## config.mk

```make
export PLATFORM = ihp-sg13g2
export DESIGN_NAME = uart_receiver
export DESIGN_NICKNAME = d
export VERILOG_FILES = /design/src/rtl/uart_pkg.sv /design/src/rtl/uart_rx_fifo.sv /design/src/rtl/uart_receiver.sv
export SDC_FILE = /design/constraint.sdc
export NUM_CORES = 1
export LEC_CHECK = 0
export BUFFER_PORTS_ARGS = -buffer_cell sg13g2_buf_1
export CAP_MARGIN = 20
export CORE_ASPECT_RATIO = 2
export CORE_UTILIZATION = 55
export DETAILED_ROUTE_END_ITERATION = 8
export HOLD_SLACK_MARGIN = 0.1
export PLACE_DENSITY = 0.74
export SYNTH_ARGS = -nofsm -noshare
export SYNTH_HDL_FRONTEND = slang
export SYNTH_SLANG_ARGS = --single-unit
export TNS_END_PERCENT = 50
```

## constraint.sdc

```tcl
create_clock -name clock_i -period 2 [get_ports clock_i]
set_input_delay 0 -clock clock_i [delete_from_list [all_inputs] [get_ports clock_i]]
set_output_delay 0 -clock clock_i [all_outputs]
set_load 0.02 [all_outputs]
```

## src/rtl/uart_pkg.sv

```systemverilog
// Shared UART definitions: receiver FSM states, frame constants and baud divisor lookup.
package uart_pkg;

  localparam int DATA_W     = 8;
  localparam int OVERSAMPLE = 16;
  localparam int DIV_W      = 16;

  typedef enum logic [2:0] {
    IDLE,
    START,
    DATA,
    STOP,
    BREAK
  } rx_state_t;

  function automatic int baud_rate(input logic [1:0] sel);
    case (sel)
      2'd0:    return 9600;
      2'd1:    return 19200;
      2'd2:    return 57600;
      default: return 115200;
    endcase
  endfunction

  // Rounded clk_hz / (OVERSAMPLE * baud), integer-only so it folds at elaboration.
  function automatic int baud_divisor(input int clk_hz, input logic [1:0] sel);
    int os_baud;
    os_baud = OVERSAMPLE * baud_rate(sel);
    return (clk_hz + os_baud / 2) / os_baud;
  endfunction

endpackage

```

## src/rtl/uart_rx_fifo.sv

```systemverilog
// Receive FIFO with show-ahead registered head, level output and registered threshold flag.
module uart_rx_fifo #(
  parameter int DATA_W = 8,
  parameter int DEPTH  = 16,
  parameter int LVL_W  = 5
) (
  input  logic              i_clk,
  input  logic              i_rst_n,
  input  logic              i_push,
  input  logic [DATA_W-1:0] i_data,
  input  logic              i_pop,
  input  logic [LVL_W-1:0]  i_thresh,
  output logic [DATA_W-1:0] o_head,
  output logic              o_valid,
  output logic              o_full_thr,
  output logic [LVL_W-1:0]  o_level
);

  localparam int                PTR_W    = $clog2(DEPTH);
  localparam logic [LVL_W-1:0]  LVL_FULL = LVL_W'(DEPTH);

  logic [DATA_W-1:0] r_mem [DEPTH];
  logic [PTR_W-1:0]  r_wr_ptr;
  logic [PTR_W-1:0]  r_rd_ptr;
  logic [LVL_W-1:0]  r_level;
  logic [DATA_W-1:0] r_head;
  logic              r_full_thr;

  logic              w_do_pop;
  logic              w_do_push;
  logic              w_push_is_head;
  logic [PTR_W-1:0]  w_rd_nxt;
  logic [LVL_W-1:0]  w_level_nxt;

  // A full FIFO still accepts a push when the same cycle pops a slot free.
  assign w_do_pop       = i_pop && (r_level != '0);
  assign w_do_push      = i_push && ((r_level != LVL_FULL) || w_do_pop);
  assign w_rd_nxt       = r_rd_ptr + PTR_W'(w_do_pop);
  assign w_level_nxt    = r_level + LVL_W'(w_do_push) - LVL_W'(w_do_pop);
  assign w_push_is_head = w_do_push && (r_level == LVL_W'(w_do_pop));

  always_ff @(posedge i_clk) begin
    if (w_do_push) r_mem[r_wr_ptr] <= i_data;
  end

  always_ff @(posedge i_clk or negedge i_rst_n) begin
    if (!i_rst_n) begin
      r_wr_ptr   <= '0;
      r_rd_ptr   <= '0;
      r_level    <= '0;
      r_head     <= '0;
      r_full_thr <= 1'b0;
    end else begin
      r_wr_ptr   <= r_wr_ptr + PTR_W'(w_do_push);
      r_rd_ptr   <= w_rd_nxt;
      r_level    <= w_level_nxt;
      r_full_thr <= (w_level_nxt >= i_thresh);
      // Head holds its last value once the FIFO drains.
      if (w_push_is_head)
        r_head <= i_data;
      else if (w_do_pop && (w_level_nxt != '0))
        r_head <= r_mem[w_rd_nxt];
    end
  end

  assign o_head     = r_head;
  assign o_valid    = (r_level != '0);
  assign o_full_thr = r_full_thr;
  assign o_level    = r_level;

endmodule

```

## src/rtl/uart_receiver.sv

```systemverilog
// 8N1 UART receiver: 2-FF synchroniser, 16x oversampling prescaler, frame FSM and receive FIFO.
module uart_receiver
  import uart_pkg::*;
#(
  parameter int CLK_FREQ_HZ = 50_000_000,
  parameter int FIFO_DEPTH  = 16,
  parameter int LVL_W       = 5
) (
  input  logic              clock_i,
  input  logic              reset_n_i,
  input  logic              uart_rx_i,
  input  logic [1:0]        baudrate_select_i,
  input  logic [LVL_W-1:0]  data_buffer_full_tresh_i,
  input  logic              data_read_i,
  output logic [DATA_W-1:0] data_o,
  output logic              data_valid_o,
  output logic              data_buffer_full_o,
  output logic              frame_error_o,
  output logic              overrun_error_o
);

  localparam logic [DIV_W-1:0] DIV0 = DIV_W'(baud_divisor(CLK_FREQ_HZ, 2'd0));
  localparam logic [DIV_W-1:0] DIV1 = DIV_W'(baud_divisor(CLK_FREQ_HZ, 2'd1));
  localparam logic [DIV_W-1:0] DIV2 = DIV_W'(baud_divisor(CLK_FREQ_HZ, 2'd2));
  localparam logic [DIV_W-1:0] DIV3 = DIV_W'(baud_divisor(CLK_FREQ_HZ, 2'd3));

  logic              r_rx_meta;
  logic              r_rx_s;
  logic              r_rx_prev;
  rx_state_t         r_state;
  rx_state_t         w_state_nxt;
  logic [DIV_W-1:0]  r_div;
  logic [DIV_W-1:0]  r_presc;
  logic [3:0]        r_tick_cnt;
  logic [2:0]        r_bit_cnt;
  logic [DATA_W-1:0] r_shift;
  logic              r_frame_err;
  logic              r_overrun;

  logic [DIV_W-1:0]  w_div_sel;
  logic              w_tick;
  logic              w_fall;
  logic              w_start_sample;
  logic              w_sample_bit;
  logic              w_stop_sample;
  logic              w_push;
  logic              w_frame_err;
  logic [LVL_W-1:0]  w_level;

  always_comb begin
    w_div_sel = DIV3;
    case (baudrate_select_i)
      2'd0:    w_div_sel = DIV0;
      2'd1:    w_div_sel = DIV1;
      2'd2:    w_div_sel = DIV2;
      default: w_div_sel = DIV3;
    endcase
  end

  assign w_fall = r_rx_prev & ~r_rx_s;
  assign w_tick = (r_state != IDLE) && (r_presc == r_div - DIV_W'(1));

  always_ff @(posedge clock_i or negedge reset_n_i) begin
    if (!reset_n_i) begin
      r_rx_meta <= 1'b1;
      r_rx_s    <= 1'b1;
      r_rx_prev <= 1'b1;
    end else begin
      r_rx_meta <= uart_rx_i;
      r_rx_s    <= r_rx_meta;
      r_rx_prev <= r_rx_s;
    end
  end

  always_ff @(posedge clock_i or negedge reset_n_i) begin
    if (!reset_n_i) r_state <= IDLE;
    else            r_state <= w_state_nxt;
  end

  always_comb begin
    w_state_nxt = r_state;
    case (r_state)
      IDLE:    if (w_fall) w_state_nxt = START;
      START:   if (w_start_sample) w_state_nxt = r_rx_s ? IDLE : DATA;
      DATA:    if (w_sample_bit && (r_bit_cnt == 3'd7)) w_state_nxt = STOP;
      STOP:    if (w_stop_sample) w_state_nxt = r_rx_s ? IDLE : BREAK;
      BREAK:   if (r_rx_s) w_state_nxt = IDLE;
      default: w_state_nxt = IDLE;
    endcase
  end

  always_comb begin
    w_start_sample = 1'b0;
    w_sample_bit   = 1'b0;
    w_stop_sample  = 1'b0;
    case (r_state)
      START:   w_start_sample = w_tick && (r_tick_cnt == 4'd7);
      DATA:    w_sample_bit   = w_tick && (r_tick_cnt == 4'd15);
      STOP:    w_stop_sample  = w_tick && (r_tick_cnt == 4'd15);
      default: ;
    endcase
    w_push      = w_stop_sample & r_rx_s;
    w_frame_err = w_stop_sample & ~r_rx_s;
  end

  // Divisor is frozen for the whole frame; the tick counter wraps 15->0 between data bits.
  always_ff @(posedge clock_i or negedge reset_n_i) begin
    if (!reset_n_i) begin
      r_div       <= DIV0;
      r_presc     <= '0;
      r_tick_cnt  <= '0;
      r_bit_cnt   <= '0;
      r_frame_err <= 1'b0;
      r_overrun   <= 1'b0;
    end else begin
      if (r_state == IDLE) r_div <= w_div_sel;

      if ((r_state == IDLE) || w_tick) r_presc <= '0;
      else                             r_presc <= r_presc + DIV_W'(1);

      if ((r_state == IDLE) || w_start_sample) r_tick_cnt <= '0;
      else if (w_tick)                         r_tick_cnt <= r_tick_cnt + 4'd1;

      if (r_state != DATA)   r_bit_cnt <= '0;
      else if (w_sample_bit) r_bit_cnt <= r_bit_cnt + 3'd1;

      r_frame_err <= w_frame_err;
      r_overrun   <= w_push && (w_level == LVL_W'(FIFO_DEPTH)) && !data_read_i;
    end
  end

  always_ff @(posedge clock_i) begin
    if (w_sample_bit) r_shift[r_bit_cnt] <= r_rx_s;
  end

  uart_rx_fifo #(
    .DATA_W (DATA_W),
    .DEPTH  (FIFO_DEPTH),
    .LVL_W  (LVL_W)
  ) u_fifo (
    .i_clk      (clock_i),
    .i_rst_n    (reset_n_i),
    .i_push     (w_push),
    .i_data     (r_shift),
    .i_pop      (data_read_i),
    .i_thresh   (data_buffer_full_tresh_i),
    .o_head     (data_o),
    .o_valid    (data_valid_o),
    .o_full_thr (data_buffer_full_o),
    .o_level    (w_level)
  );

  assign frame_error_o   = r_frame_err;
  assign overrun_error_o = r_overrun;

endmodule
```

==> impl_table.tex, run 1 <==
\begin{tabular}{lr}
\hline
Metric & Value \\
\hline
\multicolumn{2}{l}{\textbf{Status}} \\
\quad Result of the run & finished, violations left \\
\quad Violations in the final reports & max-fanout violations \\
\multicolumn{2}{l}{\textbf{Clock tree}} \\
\quad Worst-Skew Late Latency & between 0.3 and 0.4 ns \\
\quad CTS Buffer Depth & 3 \\
\quad Clock tree from TritonCTS & done \\
\quad Cts bufs inserted & 49 \\
\quad Clock transition time at the flip-flop clock pins of the worst setup and hold paths & roughly 0.030 ns \\
\quad Sinks on the clock net & about 200 \\
\quad Clock Tree Root & buf\_8 \\
\quad H-Tree Level Count & 5 \\
\multicolumn{2}{l}{\textbf{Floorplan}} \\
\quad Floorplan die width & 167 µm \\
\quad Initial core utilization & $\sim$56\% \\
\quad Y dimension of the die & between 200 and 300 µm \\
\quad Core Rows & 69 \\
\quad Core Box Area & $\sim$34000 µm² \\
\quad Count of boundary I/O pins & 23 \\
\quad Inserted tap cell count & 0 \\
\quad Full die area & about 50000 µm² \\
\multicolumn{2}{l}{\textbf{Setup path}} \\
\quad Maximum net fanout on the critical path & 8 \\
\quad Worst setup path category & flop to flop \\
\quad Startpoint class of the critical path & flop \\
\quad Arr. time, crit path & around 2.2 ns \\
\quad Worst Reg2Reg Path Length in Cells & 9 \\
\quad Slowest library cell on the worst path & o21ai\_1 \\
\quad Crit path max-delay family & compound AO/OA/AOI/OAI gates \\
\quad Max stage delay on crit path & 0.44 ns \\
\quad Number of stages on the worst setup path & 9 \\
\quad Critical-path cell list & or4\_1 -> nor2\_1 -> nor2\_1 -> buf\_8 -> and3\_1 -> nand2\_1 -> o21ai\_1 -> a221oi\_1 -> o21ai\_1 \\
\quad Worst path bufs/invs & 1 \\
\quad Data required time at the worst endpoint & $\sim$2.2 ns \\
\quad Kind of end point of the critical path & flop \\
\multicolumn{2}{l}{\textbf{Layout}} \\
\quad FILL cells & between 1.5k and 2k \\
\quad Number of antenna cells inserted & 0 \\
\quad Design area & $\sim$22000 µm² \\
\quad Area Growth Syn to Fin & 15.0\% \\
\quad Area occupied by multi-input gates & roughly 8500 µm² \\
\quad Layout net count & 1051 \\
\quad Final core area utilization & between 60\% and 70\% \\
\quad Flip-flop and latch area & between 9000 and 10000 µm² \\
\quad Count of non-filler cells in the finished layout & between 1k and 1.5k \\
\quad Fraction of final layout cells with drive strength greater than 1 & 9.50\% \\
\multicolumn{2}{l}{\textbf{STA}} \\
\quad Achievable clock frequency & between 0.5 and 0.6 GHz \\
\quad Worst Slack Setup Final & 0.0888 ns \\
\quad Number of failing setup endpoints in the final timing report & 0 \\
\quad Part of the cycle the worst path needs & a little over nine tenths \\
\quad Transition at the pin with the smallest max-transition slack & about 0.58 ns \\
\quad WHS & 0.155 ns \\
\quad Period minus WS final & 1.91 ns \\
\quad Post-route setup TNS & 0 ns \\
\quad Pins over their fanout limit & 1 \\
\quad Layout Skew & $\sim$0.013 ns \\
\quad Count of final max-slew check failures & 0 \\
\quad Final Hold Fails & 0 \\
\quad Rel. slew slack & around three quarters \\
\multicolumn{2}{l}{\textbf{Power and ir drop}} \\
\quad Leakage power & approximately 910 nW \\
\quad Logic gate share of total power & 18.2\% \\
\quad Pwr/cell area & about 520 nW/µm² \\
\quad Clock Power Share & about a third \\
\quad Proportion of total power due to net switching & 19.0\% \\
\quad Highest ir drop seen on vdd & between 5000 and 6000 µV \\
\quad Power dissipated by switching net loads & 2.17 mW \\
\quad Total power after layout & roughly 11 mW \\
\quad Sequential power share & around half \\
\quad Total internal power & about 9.2 mW \\
\multicolumn{2}{l}{\textbf{Logic synthesis}} \\
\quad Mean Syn Cell Area & between 20 and 25 µm² \\
\quad Yosys warning total & 1 \\
\quad Count of distinct cell types in the synthesized netlist & 38 \\
\quad Dominant synthesized flop cell & dfrbpq\_1 \\
\quad Number of flip-flops and latches in the synthesized netlist & 196 \\
\quad Sequential fraction of the synthesis area & 50.3\% \\
\quad Mapped cell area & 19100 µm² \\
\quad Post-Synthesis Cells & a little over 800 \\
\multicolumn{2}{l}{\textbf{Placed design}} \\
\quad Number of buffers added on ports & 22 \\
\quad DP Cell Count & approximately 1000 \\
\quad Worst slack, placed & about 0.016 ns \\
\quad Final weighted congestion of routability-driven global placement & 0.470 \\
\quad Area of placed instances & about 20000 µm² \\
\quad HPWL Detailed & $\sim$24000 µm \\
\multicolumn{2}{l}{\textbf{Route}} \\
\quad Drt pass-1 iters & 4 \\
\quad Vias per cell & $\sim$6.4 \\
\quad Initial DRC Count & $\sim$340 \\
\quad Post-detailed-route count of antenna-violating nets & 0 \\
\quad DRC violation count after routing & 0 \\
\quad Routed WL & between 30000 and 40000 µm \\
\quad Vias after detailed routing & approximately 6.6k \\
\quad Per-cell routed wire length & 29.7 µm \\
\multicolumn{2}{l}{\textbf{Global route}} \\
\quad Global-route total usage across every layer & between 8 and 9\% \\
\quad Total global routing overflow & 0 \\
\quad Number of global-route vias before repair & approximately 6.7k \\
\quad Global-route wire length before repair & about 48000 µm \\
\quad Maximum number of pins on one net before global-route repair & 17 \\
\quad Initial antenna violation count & 0 \\
\multicolumn{2}{l}{\textbf{Flow run}} \\
\quad Max-cap check violation count & 0 \\
\multicolumn{2}{l}{\textbf{Min path}} \\
\quad Hold path cells & 7 \\
\quad Path type of the worst min-delay path & primary input to flop \\
\hline
\end{tabular}
power by group through the flow:
stage / clock [mW] / combinational [mW] / sequential (mW)
4_1_cts: 3.62 / 2.07 / 5.73
2_1_floorplan: 0 / 1.78 / 5.73
3_5_place_dp: 0 / 2.05 / 5.78
5_1_grt: 3.79 / 2.19 / 5.75
6_report: 3.59 / 2.07 / 5.73
3_3_place_gp: 0 / 2.04 / 5.77
sequential cells by signal (all words and copies together), names as in the netlist, 5 cells and up:
| name | count |
|---|---|
| r_div | 7 |
| r_presc | 16 |
| r_shift | 8 |
| u_fifo.o_head | 8 |
| u_fifo.o_level | 5 |
| u_fifo.r_mem | 128 |
cell type report:
type | count | area share, %
multi-input cells | 512 | 38.6
tie cells | 136 | 4.50
clock inverters | 4 | 0.0992
repair buffers | 123 | 5.62
inverters | 22 | 0.546
flip-flops and latches | 196 | 43.8
clock buffers | 49 | 6.86
repair_timing:
item | 4_1_cts | 5_1_grt
setup buffers | 2 | 6
endpoints found under the hold margin | 15 | 0
hold buffers | 10 | 0
pin swaps | 1 | 4
gates resized for setup | 0 | 9
setup endpoints to repair | 1 | 128
cell usage in the layout, fill, tap and decap left out, types with 15 or more instances in the layout:
cell and count:
xnor2_1 23, inv_1 26, buf_8 42, and2_1 20, nand2_1 24, mux2_1 153, o21ai_1 21, xor2_1 15
dfrbpq_1 196, buf_16 16, tiehi 136, mux4_1 72, buf_1 83, nor2_1 49
tightest hold or removal path: cells and delay by family:
kind,cells,cell delay [ns]
AOI/OAI and AO/OA,3,0.18
buffers and inverters,1,0.07
and+or+nand+nor,3,0.25
synthesized netlist by cell type, drive strengths merged (11+ instances only):
cell,number,area [µm²]
nand2,27,207
a21oi,13,118
and2,22,201
inv,22,120
nor2,50,363
xnor2,23,334
mux2,153,2780
nand2b,14,127
nor3,19,201
a221oi,11,160
xor2,15,218
nand3,12,109
o21ai,21,191
buf,87,898
mux4,72,2740
dfrbpq,196,9600
cell families after synthesis:
logic type | count (synthesis) | synth area share (%)
compound gates | 59 | 3.29
xor+xnor | 38 | 2.89
buf+inv | 109 | 5.33
flops | 196 | 50.3
mux | 225 | 28.9
other cells | 1 | 0.0380
simple gates | 190 | 9.20
final timing paths:
path | from | end | slack (ns)
hold / removal | data_buffer_full_tresh_i[1] | u_fifo.o_full_thr | 0.15
min in group asynchronous | reset_n_i | r_presc[13] | 0.28
setup / recovery | u_fifo.o_level[2] | u_fifo.o_head[2] | 0.09
setup reg to reg | u_fifo.o_level[2] | u_fifo.o_head[2] | 0.09
hold reg to reg | r_rx_meta | r_rx_s | 0.19
max in group asynchronous | reset_n_i | r_tick_cnt[1] | 1.10
layer usage:
metal	global-route usage, %	routed length [µm]	vias up
Metal5	0	0	-
Metal1	-	-	3519
Metal3	9.69	10200	87
Metal2	26.1	20300	3031
Metal4	0.164	477	0
No activity file was read; power rests on OpenSTA's default activity.
==> inputs of run 2 (changes only) <==
--- a/config.mk
+++ b/config.mk
@@ -8,10 +8,9 @@
 export BUFFER_PORTS_ARGS = -buffer_cell sg13g2_buf_1
 export CAP_MARGIN = 20
 export CORE_ASPECT_RATIO = 2
-export CORE_UTILIZATION = 55
+export CORE_UTILIZATION = 47
 export DETAILED_ROUTE_END_ITERATION = 8
 export HOLD_SLACK_MARGIN = 0.1
-export PLACE_DENSITY = 0.74
 export SYNTH_ARGS = -nofsm -noshare
 export SYNTH_HDL_FRONTEND = slang
 export SYNTH_SLANG_ARGS = --single-unit
==> impl_table.tex, run 2 (synthesis results as in run 1) <==
\begin{tabular}{lr}
\hline
Metric & Value \\
\hline
\multicolumn{2}{l}{\textbf{Power and ir drop}} \\
\quad Pwr/cell area & 568 nW/µm² (+9.3\%) \\
\quad Leakage power & 1260 nW (+39\%) \\
\quad Highest ir drop seen on vdd & 7670 µV (+47\%) \\
\multicolumn{2}{l}{\textbf{Route}} \\
\quad Per-cell routed wire length & 30.5 µm (+2.7\%) \\
\quad Vias after detailed routing & 6526 (-1.7\%) \\
\quad Metal4 Wirelength & 315 µm (-34\%) \\
\quad Sum of routed wire segments on Metal2 & 20600 µm (+1.6\%) \\
\quad Routed WL & 31700 µm (+2.4\%) \\
\quad DRC violation count after routing & 0 (unchanged) \\
\quad WL Metal3 & 10700 µm (+5.6\%) \\
\quad Initial DRC Count & 331 (-3.8\%) \\
\quad Drt pass-1 iters & 4 (unchanged) \\
\quad Vias per cell & 6.28 (-1.4\%) \\
\quad Post-detailed-route count of antenna-violating nets & 0 (unchanged) \\
\multicolumn{2}{l}{\textbf{STA}} \\
\quad Layout Skew & 0.0102 ns (-0.00263 ns) \\
\quad Part of the cycle the worst path needs & 94.5\% (-1.0 points) \\
\quad Transition at the pin with the smallest max-transition slack & 0.605 ns (+0.0279 ns) \\
\quad Period minus WS final & 1.89 ns (-0.0207 ns) \\
\quad Achievable clock frequency & 0.529 GHz (+1.1\%) \\
\quad Number of failing setup endpoints in the final timing report & 0 (unchanged) \\
\quad Rel. slew slack & 75.9\% (-1.1 points) \\
\quad Final Hold Fails & 0 (unchanged) \\
\quad Count of final max-slew check failures & 0 (unchanged) \\
\quad Pins over their fanout limit & 1 (unchanged) \\
\multicolumn{2}{l}{\textbf{Clock tree}} \\
\quad CTS Buffer Depth & 3 (unchanged) \\
\quad H-Tree Level Count & 5 (unchanged) \\
\quad Worst-Skew Late Latency & 0.30 ns (-0.08 ns) \\
\quad Clock tree from TritonCTS & done \\
\quad Clock transition time at the flip-flop clock pins of the worst setup and hold paths & 0.02 ns (about the same) \\
\quad Cts bufs inserted & 49 (unchanged) \\
\quad Clock Tree Root & buf\_16 \\
\quad Sinks on the clock net & 196 (unchanged) \\
\multicolumn{2}{l}{\textbf{Setup path}} \\
\quad Kind of end point of the critical path & flop \\
\quad Maximum net fanout on the critical path & 7 (-1) \\
\quad Data required time at the worst endpoint & 2.18 ns (-0.06 ns) \\
\quad Worst Reg2Reg Path Length in Cells & 9 (unchanged) \\
\quad Startpoint class of the critical path & flop \\
\quad Worst flop-to-flop path startpoint & r\_state[1] \\
\quad Worst setup path category & flop to flop \\
\quad Reg-to-reg setup timing slack & 0.11 ns (+0.02 ns) \\
\quad Arr. time, crit path & 2.07 ns (-0.08 ns) \\
\quad Capturing point of the worst reg2reg path & u\_fifo.o\_full\_thr \\
\multicolumn{2}{l}{\textbf{Floorplan}} \\
\quad Y dimension of the die & 320 µm (+7.2\%) \\
\quad Core Rows & 75 (+8.7\%) \\
\quad Count of boundary I/O pins & 23 (unchanged) \\
\quad Full die area & 56800 µm² (+14\%) \\
\quad Core Box Area & 40300 µm² (+18\%) \\
\quad Initial core utilization & 47.4\% (-8.5 points) \\
\quad Floorplan die width & 177 µm (+6.5\%) \\
\quad Inserted tap cell count & 0 (unchanged) \\
\multicolumn{2}{l}{\textbf{Layout}} \\
\quad FILL cells & 2060 (+31\%) \\
\quad Design area & 22600 µm² (+2.8\%) \\
\quad Most common cell after layout, fill and taps aside & dfrbpq\_1 \\
\quad Fraction of final layout cells with drive strength greater than 1 & 9.62\% (+0.12 points) \\
\quad Highest-count cells in the layout ignoring fill and taps & 196 x dfrbpq\_1, 153 x mux2\_1, 136 x tiehi, 80 x buf\_1, 72 x mux4\_1 \\
\quad Area Growth Syn to Fin & 18.2\% \\
\quad Largest register by flop count & u\_fifo.r\_mem \\
\quad Top flop regs & u\_fifo.r\_mem x128, r\_presc x16 \\
\quad Layout net count & 1048 (-0.29\%) \\
\quad Count of non-filler cells in the finished layout & 1039 (-0.29\%) \\
\quad Max reg flops & 128 (unchanged) \\
\quad Number of antenna cells inserted & 0 (unchanged) \\
\multicolumn{2}{l}{\textbf{Placed design}} \\
\quad Area of placed instances & 20200 µm² (about the same) \\
\quad Number of buffers added on ports & 22 (unchanged) \\
\quad Final weighted congestion of routability-driven global placement & 0.463 (-1.4\%) \\
\quad DP Cell Count & 976 (+0.51\%) \\
\quad HPWL Detailed & 24100 µm (+1.9\%) \\
\multicolumn{2}{l}{\textbf{Global route}} \\
\quad Maximum number of pins on one net before global-route repair & 17 (unchanged) \\
\quad Number of global-route vias before repair & 6779 (+0.89\%) \\
\quad Initial antenna violation count & 0 (unchanged) \\
\quad Global-route total usage across every layer & 7.63\% (-0.85 points) \\
\quad Total global routing overflow & 0 (unchanged) \\
\quad Global-route wire length before repair & 48700 µm (+1.9\%) \\
\multicolumn{2}{l}{\textbf{Status}} \\
\quad Result of the run & finished, violations left \\
\quad Violations in the final reports & max-fanout violations \\
\multicolumn{2}{l}{\textbf{Flow run}} \\
\quad Max-cap check violation count & 0 (unchanged) \\
\multicolumn{2}{l}{\textbf{Min path}} \\
\quad Path type of the worst min-delay path & primary input to async pin \\
\hline
\end{tabular}
-- run 2: layout make-up --
class                   count  area (µm²)  share of cell area, %
clock buffers              49        2220                   9.85
clock inverters             4        21.8                 0.0965
inverters                  22         120                  0.531
multi-input cells         512        8470                   37.5
flip-flops and latches    196        9600                   42.6
tie cells                 136         987                   4.37
repair buffers            120        1140                   5.06
-- run 2: metal layers --
metal	vias to the layer above	track usage, %	share of wire, %
Metal1	3496	-	-
Metal3	68	9.44	34
Metal5	-	0	0.0063
Metal2	2960	22.4	65
Metal4	2	0.0155	0.99
-- run 2: worst max path at each step --
stage,start,endpoint,slack [ns],depth (start not counted)
after floorplan,r_state[2],r_shift[1],0.27,12
after global placement,r_presc[13],u_fifo.r_mem[15][7],0.04,8
after detailed placement,r_presc[13],u_fifo.r_mem[3][0],0.02,8
after CTS,u_fifo.o_level[2],u_fifo.o_head[7],0.01,10
after global routing,r_presc[2],u_fifo.o_full_thr,-0.01,10
final,r_state[1],u_fifo.o_full_thr,0.11,9
-- run 2: through the flow --
step / hold slack [ns] / setup slack, ns / setup TNS, ns / util [%] / power [mW]
CTS: 0.113 / 0.0131 / 0 / 55.9 / 12.8
detailed placement: 0.111 / 0.0230 / 0 / 50.0 / 7.88
finish: 0.0952 / 0.109 / 0 / 56.0 / 12.8
global placement: 0.110 / 0.0382 / 0 / 50.0 / 7.85
floorplan: 0.0508 / 0.267 / 0 / - / 7.51
global route: 0.130 / -0.0126 / -0.0254 / 56.0 / 13.2
-- run 2: report_power, final --
group	switching, mW	total, mW	internal [mW]
Combinational	0.837	2.10	1.27
Sequential	0.146	5.76	5.61
Clock	1.40	4.95	3.55
-- run 2: critical path: stages, from the launching register on --
cell      delay [ns]
dfrbpq_1        0.25
nand3b_1        0.18
nor3_2          0.15
and2_1          0.20
and4_1          0.28
nor4_1          0.08
nor4_1          0.26
nand2_1         0.10
a221oi_1        0.17
or3_1           0.12
-- run 2: repair_timing --
action	4_1_cts	5_1_grt
endpoints found under the hold margin	9	0
hold buffers	7	0
setup buffers	1	2
gates resized for setup	0	5
endpoints found under the setup margin	1	59
pin swaps	1	3
==> inputs of run 3 (changes only) <==
--- a/config.mk
+++ b/config.mk
@@ -5,7 +5,7 @@
 export SDC_FILE = /design/constraint.sdc
 export NUM_CORES = 1
 export LEC_CHECK = 0
-export BUFFER_PORTS_ARGS = -buffer_cell sg13g2_buf_1
+export BUFFER_PORTS_ARGS = -buffer_cell sg13g2_buf_2
 export CAP_MARGIN = 20
 export CORE_ASPECT_RATIO = 2
 export CORE_UTILIZATION = 47
==> constraint.sdc (replaced) <==
create_clock -name clock_i -period 1.9 [get_ports clock_i]
set_input_delay 0 -clock clock_i [delete_from_list [all_inputs] [get_ports clock_i]]
set_output_delay 0 -clock clock_i [all_outputs]
set_load 0.02 [all_outputs]
==> impl_table.tex, run 3 (synthesis results as in run 1) <==
\begin{tabular}{lr}
\hline
Metric & Value \\
\hline
\multicolumn{2}{l}{\textbf{Power and ir drop}} \\
\quad Pwr/cell area & 591 nW/µm² (+4.1\%) \\
\quad Clock Power Share & 38.3\% (-0.4 points) \\
\quad Power dissipated by switching net loads & 2.51 mW (+5.3\%) \\
\quad Sequential power share & 44.9\% (about the same) \\
\quad Total internal power & 11.0 mW (+5.9\%) \\
\quad Highest ir drop seen on vdd & 8530 µV (+11\%) \\
\quad Total power after layout & 13.5 mW (+5.8\%) \\
\quad Logic gate share of total power & 16.8\% (+0.4 points) \\
\quad Proportion of total power due to net switching & 18.5\% (-0.083 points) \\
\quad Leakage power & 1250 nW (-0.84\%) \\
\multicolumn{2}{l}{\textbf{Setup path}} \\
\quad Worst flop-to-flop path startpoint & u\_fifo.o\_level[1] \\
\quad Maximum net fanout on the critical path & 7 (unchanged) \\
\quad Startpoint class of the critical path & flop \\
\quad Data required time at the worst endpoint & 2.07 ns (-0.11 ns) \\
\quad Arr. time, crit path & 1.97 ns (-0.10 ns) \\
\quad Reg-to-reg setup timing slack & 0.1 ns (about the same) \\
\quad Worst setup path category & flop to flop \\
\quad Kind of end point of the critical path & flop \\
\quad Capturing point of the worst reg2reg path & u\_fifo.o\_full\_thr \\
\quad Worst Reg2Reg Path Length in Cells & 9 (unchanged) \\
\multicolumn{2}{l}{\textbf{Status}} \\
\quad Violations in the final reports & max-fanout violations \\
\quad Result of the run & finished, violations left \\
\multicolumn{2}{l}{\textbf{Route}} \\
\quad Vias after detailed routing & 6649 (+1.9\%) \\
\quad Per-cell routed wire length & 30.3 µm (-0.72\%) \\
\quad Routed WL & 32000 µm (+0.90\%) \\
\quad Post-detailed-route count of antenna-violating nets & 0 (unchanged) \\
\quad Initial DRC Count & 342 (+3.3\%) \\
\quad DRC violation count after routing & 0 (unchanged) \\
\quad Vias per cell & 6.30 (+0.24\%) \\
\quad Drt pass-1 iters & 4 (unchanged) \\
\multicolumn{2}{l}{\textbf{Flow run}} \\
\quad Max-cap check violation count & 0 (unchanged) \\
\multicolumn{2}{l}{\textbf{Placed design}} \\
\quad HPWL Detailed & 24600 µm (+2.0\%) \\
\quad Final weighted congestion of routability-driven global placement & 0.466 (+0.60\%) \\
\quad DP Cell Count & 987 (+1.1\%) \\
\quad Number of buffers added on ports & 22 (unchanged) \\
\multicolumn{2}{l}{\textbf{Layout}} \\
\quad Layout net count & 1065 (+1.6\%) \\
\quad Largest register by flop count & u\_fifo.r\_mem \\
\quad Most common cell after layout, fill and taps aside & dfrbpq\_1 \\
\quad Final core area utilization & 56.9\% (+0.93 points) \\
\quad Fraction of final layout cells with drive strength greater than 1 & 12.9\% (+3.3 points) \\
\quad Number of antenna cells inserted & 0 (unchanged) \\
\quad Count of non-filler cells in the finished layout & 1056 (+1.6\%) \\
\quad Max reg flops & 128 (unchanged) \\
\quad Area Growth Syn to Fin & 20.2\% \\
\quad Highest-count cells in the layout ignoring fill and taps & 192 x dfrbpq\_1, 153 x mux2\_1, 136 x tiehi, 72 x mux4\_1, 66 x buf\_1 \\
\quad FILL cells & 2027 (-1.6\%) \\
\quad Top flop regs & u\_fifo.r\_mem x128, r\_presc x16 \\
\multicolumn{2}{l}{\textbf{Global route}} \\
\quad Maximum number of pins on one net before global-route repair & 17 (unchanged) \\
\quad Total global routing overflow & 0 (unchanged) \\
\quad Global-route total usage across every layer & 7.78\% (+0.15 points) \\
\quad Number of global-route vias before repair & 6887 (+1.6\%) \\
\quad Global-route wire length before repair & 49600 µm (+1.8\%) \\
\quad Initial antenna violation count & 0 (unchanged) \\
\multicolumn{2}{l}{\textbf{Floorplan}} \\
\quad Core Box Area & 40300 µm² (unchanged) \\
\quad Inserted tap cell count & 0 (unchanged) \\
\quad Core Rows & 75 (unchanged) \\
\quad Count of boundary I/O pins & 23 (unchanged) \\
\quad Floorplan die width & 177 µm (unchanged) \\
\quad Full die area & 56800 µm² (unchanged) \\
\quad Y dimension of the die & 320 µm (unchanged) \\
\quad Initial core utilization & 47.4\% (unchanged) \\
\multicolumn{2}{l}{\textbf{Clock tree}} \\
\quad H-Tree Level Count & 5 (unchanged) \\
\quad Sinks on the clock net & 196 (unchanged) \\
\quad Clock Tree Root & buf\_16 \\
\quad Cts bufs inserted & 49 (unchanged) \\
\quad CTS Buffer Depth & 3 (unchanged) \\
\quad Clock tree from TritonCTS & done \\
\quad Worst-Skew Late Latency & 0.29 ns (about the same) \\
\quad Clock transition time at the flip-flop clock pins of the worst setup and hold paths & 0.02 ns (about the same) \\
\multicolumn{2}{l}{\textbf{STA}} \\
\quad Rel. slew slack & 85.8\% (+10 points) \\
\quad Achievable clock frequency & 0.555 GHz (+5.0\%) \\
\quad Post-route setup TNS & 0 ns (unchanged) \\
\quad Transition at the pin with the smallest max-transition slack & 0.355 ns (-0.250 ns) \\
\quad Count of final max-slew check failures & 0 (unchanged) \\
\quad Period minus WS final & 1.80 ns (-0.0894 ns) \\
\quad Part of the cycle the worst path needs & 94.8\% (+0.27 points) \\
\quad Number of failing setup endpoints in the final timing report & 0 (unchanged) \\
\quad Final Hold Fails & 0 (unchanged) \\
\quad Pins over their fanout limit & 1 (unchanged) \\
\quad WHS & 0.126 ns (+0.0304 ns) \\
\quad Layout Skew & 0.00824 ns (-0.00195 ns) \\
\multicolumn{2}{l}{\textbf{Min path}} \\
\quad Path type of the worst min-delay path & primary input to flop \\
\quad Hold Path Origin & data\_read\_i \\
\quad Worst Hold End & overrun\_error\_o \\
\quad Hold path cells & 4 \\
\hline
\end{tabular}
[run 3: repair_timing]
action                     in CTS  in global routing
hold buffers                    8                  0
setup buffers                   0                  8
pin swaps                       0                 10
setup endpoints to repair       2                107
gates resized for setup         2                 11
hold endpoints to repair       14                  0
[run 3: power groups by stage]
stage                     logic (mW)  clock network, mW  registers (mW)
after global routing            2.40               5.40            6.11
final                           2.27               5.19            6.09
after global placement          2.21                  0            6.12
after floorplan                 1.87                  0            6.03
after detailed placement        2.23                  0            6.12
after CTS                       2.24               5.24            6.08
[run 3: cell type report]
class	instances	area [µm²]	share of cell area [%]
flip-flops and latches	196	9610	41.9
tie cells	136	987	4.30
clock inverters	4	21.8	0.0949
multi-input cells	512	8470	36.9
repair buffers	137	1510	6.57
inverters	22	120	0.522
clock buffers	49	2220	9.69
[run 3: critical path: stages (launching register included)]
cell and delay (ns):
dfrbpq_1 0.23, or4_1 0.15, nand2_1 0.12, o21ai_1 0.32, nand3_1 0.27, a21oi_1 0.16, nor4_1 0.09, o21ai_1 0.10
a221oi_1 0.08, or3_1 0.15
[run 3: how the worst max path moves through the flow]
stage,from,to,cells past startpoint
floorplan,r_state[2],r_shift[1],12
global placement,r_presc[7],u_fifo.r_mem[11][7],8
detailed placement,u_fifo.o_level[1],u_fifo.o_head[5],11
CTS,r_presc[7],u_fifo.r_mem[7][1],8
global route,r_presc[7],u_fifo.r_mem[12][7],10
finish,u_fifo.o_level[1],u_fifo.o_full_thr,9
[run 3: stage by stage]
step | cell area, µm² | worst slack (ns)
after detailed placement | 20500 | -0.157
after floorplan | 20100 | 0.167
after global routing | 22900 | -0.0171
after global placement | 20500 | 0.0300
final | 22900 | 0.0989
after CTS | 22800 | 0.0487
[run 3: layer usage]
metal	up-vias	GRT usage (%)	wire (µm)
Metal1	3530	-	-
Metal2	3019	23.4	20800
Metal3	100	9.12	10500
Metal4	0	0.0776	653
Metal5	-	0	0
